## config.mk

```make
export PLATFORM = ihp-sg13g2
export DESIGN_NAME = if_fetch_stage
export DESIGN_NICKNAME = d
export VERILOG_FILES = /design/src/rtl/if_fetch_stage.sv
export SDC_FILE = /design/constraint.sdc
export NUM_CORES = 1
export LEC_CHECK = 0
export ABC_AREA = 1
export BUFFER_PORTS_ARGS = -buffer_cell sg13g2_buf_2
export CAP_MARGIN = 20
export CORE_ASPECT_RATIO = 1.25
export CORE_UTILIZATION = 29
export DETAILED_ROUTE_END_ITERATION = 8
export SYNTH_ARGS = -nofsm -noshare
export SYNTH_HDL_FRONTEND = slang
export SYNTH_SLANG_ARGS = --single-unit
```

## constraint.sdc

```tcl
create_clock -name clk -period 1.1 [get_ports clk]
set_input_delay 0.22 -clock clk [delete_from_list [all_inputs] [get_ports clk]]
set_output_delay 0.22 -clock clk [all_outputs]
set_load 0.01 [all_outputs]
```

## src/rtl/if_fetch_stage.sv

```systemverilog
// MIPS instruction-fetch stage: PC register, instruction-memory address, IF/ID pipeline register.
// Define IF_EARLY_JUMP_EN to resolve `j` in fetch; otherwise PC always advances by 4.
module if_fetch_stage #(
   parameter logic [31:0] RESET_PC = 32'd0,
   parameter int unsigned IM_BYTES = 84
) (
   input  logic        clk,
   input  logic        rst,
   input  logic        Stall,
   input  logic        Flush,
   input  logic        Redirect,
   input  logic [31:0] Redirect_addr,
   output logic [31:0] IM_addr,
   input  logic [31:0] IM_instr,
   output logic [31:0] PC,
   output logic [31:0] IFID_instr,
   output logic [31:0] IFID_pc4,
   output logic        IFID_valid,
   output logic        Halt
);

   localparam logic [31:0] LAST_PC = 32'(IM_BYTES) - 32'd4;
   localparam logic [31:0] RESET_PC_ALIGNED = {RESET_PC[31:2], 2'b00};

   logic [31:0] pc_q, pc_d;
   logic [31:0] instr_q, instr_d;
   logic [31:0] pc4_q, pc4_d;
   logic        valid_q, valid_d;

   logic        in_range;
   logic [31:0] pc_plus4;
   logic [31:0] redirect_pc;
   logic [31:0] seq_pc;

   assign in_range    = (pc_q <= LAST_PC);
   assign pc_plus4    = pc_q + 32'd4;
   assign redirect_pc = Redirect_addr & ~32'd3;

`ifdef IF_EARLY_JUMP_EN
   logic        is_j;
   logic [31:0] jtgt;

   // Out-of-range words are never decoded; the fetch is halted there anyway.
   assign is_j   = in_range && (IM_instr[31:26] == 6'd2);
   assign jtgt   = {pc_plus4[31:28], IM_instr[25:0], 2'b00};
   assign seq_pc = is_j ? jtgt : pc_plus4;
`else
   assign seq_pc = pc_plus4;
`endif

   always_comb begin
      pc_d = pc_q;
      if (Redirect) begin
         pc_d = redirect_pc;
      end else if (Stall || !in_range) begin
         pc_d = pc_q;
      end else begin
         pc_d = seq_pc;
      end
   end

   // Redirect and Flush dominate Stall for IF/ID; a halted PC feeds bubbles.
   always_comb begin
      instr_d = instr_q;
      pc4_d   = pc4_q;
      valid_d = valid_q;
      if (Redirect || Flush) begin
         instr_d = 32'd0;
         pc4_d   = 32'd0;
         valid_d = 1'b0;
      end else if (Stall) begin
         instr_d = instr_q;
         pc4_d   = pc4_q;
         valid_d = valid_q;
      end else if (!in_range) begin
         instr_d = 32'd0;
         pc4_d   = 32'd0;
         valid_d = 1'b0;
      end else begin
         instr_d = IM_instr;
         pc4_d   = pc_plus4;
         valid_d = 1'b1;
      end
   end

   always_ff @(posedge clk) begin
      if (rst) begin
         pc_q    <= RESET_PC_ALIGNED;
         instr_q <= 32'd0;
         pc4_q   <= 32'd0;
         valid_q <= 1'b0;
      end else begin
         pc_q    <= pc_d;
         instr_q <= instr_d;
         pc4_q   <= pc4_d;
         valid_q <= valid_d;
      end
   end

   assign PC         = pc_q;
   assign IM_addr    = pc_q;
   assign IFID_instr = instr_q;
   assign IFID_pc4   = pc4_q;
   assign IFID_valid = valid_q;
   assign Halt       = !in_range && !rst;

endmodule

```

Yosys cells after proc, flatten, opt, wreduce, memory -nomap -nowiden
Cells that the tools add are included.
{ "classes": {"reduce_logical": 7, "n_lt_le_gt_ge": 1, "add_sub_neg": 1, "muxes": 5, "eq_ne": 1} }
{ "ops": {"columns": ["operator", "n"], "rows": [
  ["2-to-1 mux 32 bit", 4],
  ["adder 32 x 3 -> 32 bit (second input constant)", 1],
  ["less-or-equal comparator 32 x 7 -> 1 bit (second input constant)", 1],
  ["OR reduction 2 bit", 2],
  ["zero test 1 bit", 2],
  ["logical OR 1 bit", 2],
  ["inequality test 2 bit (second input constant)", 1],
  ["logical AND 1 bit", 1],
  ["2-to-1 mux 1 bit", 1]
]} }
{ "word_totals": {"ff_bits": 97, "inputBits": 69} }

Depth between registers and ports, before layout
{ "logic_depth": {"ltp_word": 5, "mapped_depth": 11} }

Least setup slack after synthesis
OpenSTA, ideal clock, no wires.
{ "synth_timing": {"path_kind": "register to register", "startpoint": "register pc_q[2], in the netlist IM_addr[2]", "endpoint": "register instr_q[0], in the netlist IFID_instr[0]", "arrival_ns": 0.881, "slack_ns": 0.096, "synth_period_minus_slack_ns": 1.004, "setup_ns": 0.122, "n_path_buf": 2, "stages_incl_launch_ff": 12, "required_time_ns": 0.978, "cell_sequence": "dfrbpq_1 nor2_2 nor2b_1 nor2b_1 nor2b_1 nor2_2 nand2_2 nor2_2 buf_8 buf_16 a22oi_1 nor2_1"} }
{ "synth_via": {"elab_chain_cells": 2} }
{ "synth_rtl": {"columns": ["item", "line", "rtl"], "rows": [
  ["start: declaration", "25", "logic [31:0] pc_q, pc_d;"],
  ["start signal: assignment", "93", "pc_q <= pc_d;"],
  ["less-or-equal comparator 32 x 7 -> 1 bit", "35", "assign in_range = (pc_q <= LAST_PC);"],
  ["2-to-1 mux 32 bit", "75", "end else if (!in_range) begin"],
  ["end signal: assignment", "94", "instr_q <= instr_d;"],
  ["end: declaration", "26", "logic [31:0] instr_q, instr_d;"]
]} }
Every way passes these cells.
A chain may end at the register's enable or synchronous reset.

Worst setup path after layout
{ "layout_timing": {"startpoint": "register pc_q[7], in the netlist IM_addr[7]", "endpoint": "output port Halt"} }
{ "layout_via": {"elab_chain_cells": 3} }
{ "layout_rtl": {"columns": ["item", "line", "rtl"], "rows": [
  ["less-or-equal comparator 32 x 7 -> 1 bit", "35", null],
  ["zero test 1 bit", "105", "assign Halt = !in_range && !rst;"],
  ["logical AND 1 bit", "105", null],
  ["end: declaration", "19", "output logic Halt"]
]} }
Every way passes these cells.

==> reports/results.tsv <==
metric	value	unit
status	finished, violations left	
violations	fanout limit, setup timing	
cts_hold_repair.buffers	0	
worst_pin_slew	0.175	ns
die_h	199	um
yosys_warnings	1	
dp.cells	630	
r2r-end	IFID_instr[22]	
via_count	3150	
clkTransAtPathRegs	0.03	ns
cap_violations	0	
drt-metal2-wl	8230	um
multi_input_area	1980	um2
worstPathArrival	1.03	ns
yosys.cell_types.count	26	
ys_seq_area_frac	0.536	
h-tree-depth	4	
grt_pass1_wl	24400	um
die_area	33000	um2
crit_family	simple AND/OR/NAND/NOR gates	
finalNetCount	722	
wl_metal3	7700	um
max_slew_margin	0.930	
cp_num_buf_inv	2	
dr_wl_metal4	136	um
synth_flop_cell	dfrbpq_1	
totalWireLength	16100	um
dr.pass1.iters	4	
grt_max_degree	17	
synth_area_per_cell	16.5	um2
dieWidth	166	um
fill_cells	1249	
antenna_found_initial	0	
cp-end-kind	output port	
cts_tree	built	
hp-class	in -> reg	
worst_path_largest_cell_delay	0.18	ns
power_leakage	781	nW
clock_latency	0.30	ns
hold_viol_final	0	
setup_viol	63	
ys_seq_elements	68	
period_needed	1.25	ns
rsz0062_at_grt	yes	
drive_gt1_frac	0.353	
r2r-start	IM_addr[7]	
syn_area	6220	um2
cts_buffers	17	
route.detailed.drc	0	
fin_skew	0.0161	ns
hold_path_depth	3	
slowest_stage	dfrbpq_2	
initialDrtViolationCount	104	
power.density	765	nW/um2
cp_data_required_time	0.88	ns
timing.final.max_slew_violations	0	
area_growth	48.2	%
synthCells	377	
cts_buffer_depth	2	
cp_common_cell	nor2_2	
min_from	Redirect_addr[26]	
rows	42	
grt_usage	0.0669	
portBuffers	165	
overflow	0	
drv_fanout	1	
critPathKind	reg -> out	
fin_cells	663	
timing.fmax	801	MHz
antenna_cells	0	
dp_hpwl	13300	um
fin_ws	-0.148	ns
setup_tns	-4.96	ns
coreArea	20700	um2
crit_fanout	2	
num_io_pins	199	
worst-path-stages	8	
seqCellArea	3340	um2
peakVddDrop	19600	uV
ant_nets	0	
grt_pass1_vias	3525	
clock-sinks	68	
wire_per_inst	24.2	um
start_kind	flop	
clock-root-buffer	buf_8	
routed_via_density	4.75	
tapCellCount	0	
start_util	0.300	
cp_cell_sequence	nor2_2, nand2_2, nor2_2, nand2_2, nor2_2, buf_2, a21oi_2, buf_2	
rrSetupSlack	-0.15	ns
whs_endpoint	IM_addr[26]	
worst-r2r-cell-count	12	
gp_congestion	0.586	
final_core_util	0.445	
period_share	1.13	
==> worst min-delay path: cells and delay by family <==
family | cells | cell delay [ns]
AO/OA/AOI/OAI | 1 | 0.05
buffers and inverters | 1 | 0.06
AND/OR/NAND/NOR | 1 | 0.04
==> kinds of logic after synthesis <==
logic type	count (synthesis)	synth area share
other	2	0.00234
flip-flops	68	0.536
buffers and inverters	95	0.149
AO/OA/AOI/OAI	77	0.123
multiplexers	2	0.00584
AND/OR/NAND/NOR	130	0.176
XOR/XNOR	3	0.00701
==> sequential cells by signal, indices dropped and copies added (netlist names) <==
name / cells
IFID_valid: 1
IFID_instr: 32
IM_addr: 30
IFID_pc4: 5
==> cells in the mapped netlist, types with 5 or more instances <==
master | instances | area, um2
a21oi_1 | 35 | 318
a22oi_1 | 32 | 347
buf_1 | 68 | 494
buf_2 | 6 | 54.4
buf_8 | 7 | 165
dfrbpq_1 | 68 | 3330
inv_1 | 9 | 49.0
nand2_1 | 36 | 261
nand2_2 | 7 | 76.2
nand3_1 | 28 | 254
nor2_1 | 37 | 269
nor2_2 | 11 | 120
nor2b_1 | 5 | 45.4
o21ai_1 | 8 | 72.6
==> cell type report <==
cell class,instances,area share
tie,99,0.0780
timing repair buffer,246,0.251
multi-input combinational,212,0.215
inverter,9,0.00532
clock buffer,17,0.0813
sequential,68,0.362
clock inverter,12,0.00709
==> power breakdown <==
part / switching [mW] / internal (mW)
logic: 0.295 / 0.219
registers: 0.0202 / 3.42
clock network: 0.887 / 2.21
==> cells in the final DEF (no fill, tap or decap) <==
| cell | count |
|---|---|
| a21oi_1 | 28 |
| a21oi_2 | 9 |
| a22oi_1 | 32 |
| buf_1 | 62 |
| buf_16 | 19 |
| buf_2 | 172 |
| buf_4 | 5 |
| buf_8 | 5 |
| dfrbpq_1 | 64 |
| dfrbpq_2 | 4 |
| inv_1 | 21 |
| mux2_1 | 2 |
| nand2_1 | 36 |
| nand2_2 | 7 |
| nand2b_1 | 3 |
| nand2b_2 | 1 |
| nand3_1 | 28 |
| nand3b_1 | 1 |
| nor2_1 | 37 |
| nor2_2 | 11 |
| nor2b_1 | 5 |
| nor3_2 | 1 |
| o21ai_1 | 8 |
| tiehi | 68 |
| tielo | 31 |
| xnor2_1 | 2 |
| xor2_1 | 1 |
==> metal layers <==
layer	part of all wire	up-vias	global-route usage
Metal5	0	-	0
Metal1	-	1718	-
Metal3	0.48	40	0.112
Metal4	0.0085	0	0
Metal2	0.51	1392	0.162
==> through the flow <==
step / hold slack, ns / area [um2] / total power, mW / setup WS (ns)
finish: 0.104 / 9220 / 7.05 / -0.148
global route: 0.0695 / 9220 / 7.28 / -0.237
CTS: 0.0825 / 9080 / 7.09 / -0.169
detailed placement: 0.302 / 8190 / 3.96 / -0.0498
global placement: 0.295 / 8190 / 3.95 / -0.000566
floorplan: 0.305 / 6920 / 3.76 / 0.0964
==> worst max path at each step <==
| stage | slack [ns] | from | end |
|---|---|---|---|
| 3_3_place_gp | -0.0006 | IM_addr[30] | IM_addr[3] |
| 4_1_cts | -0.17 | IM_addr[31] | Halt |
| 3_5_place_dp | -0.05 | IM_addr[30] | IM_addr[5] |
| 2_1_floorplan | 0.1 | IM_addr[2] | IFID_instr[0] |
| 5_1_grt | -0.24 | IM_addr[26] | Halt |
| 6_report | -0.15 | IM_addr[7] | Halt |
==> what timing repair did <==
item | CTS | global route
resized for setup | 8 | 23
pin swaps | 3 | 12
setup endpoints to repair | 55 | 64
setup buffers | 4 | 2
hold endpoints to repair | 0 | 0
Power figures use the tool's default switching activity.
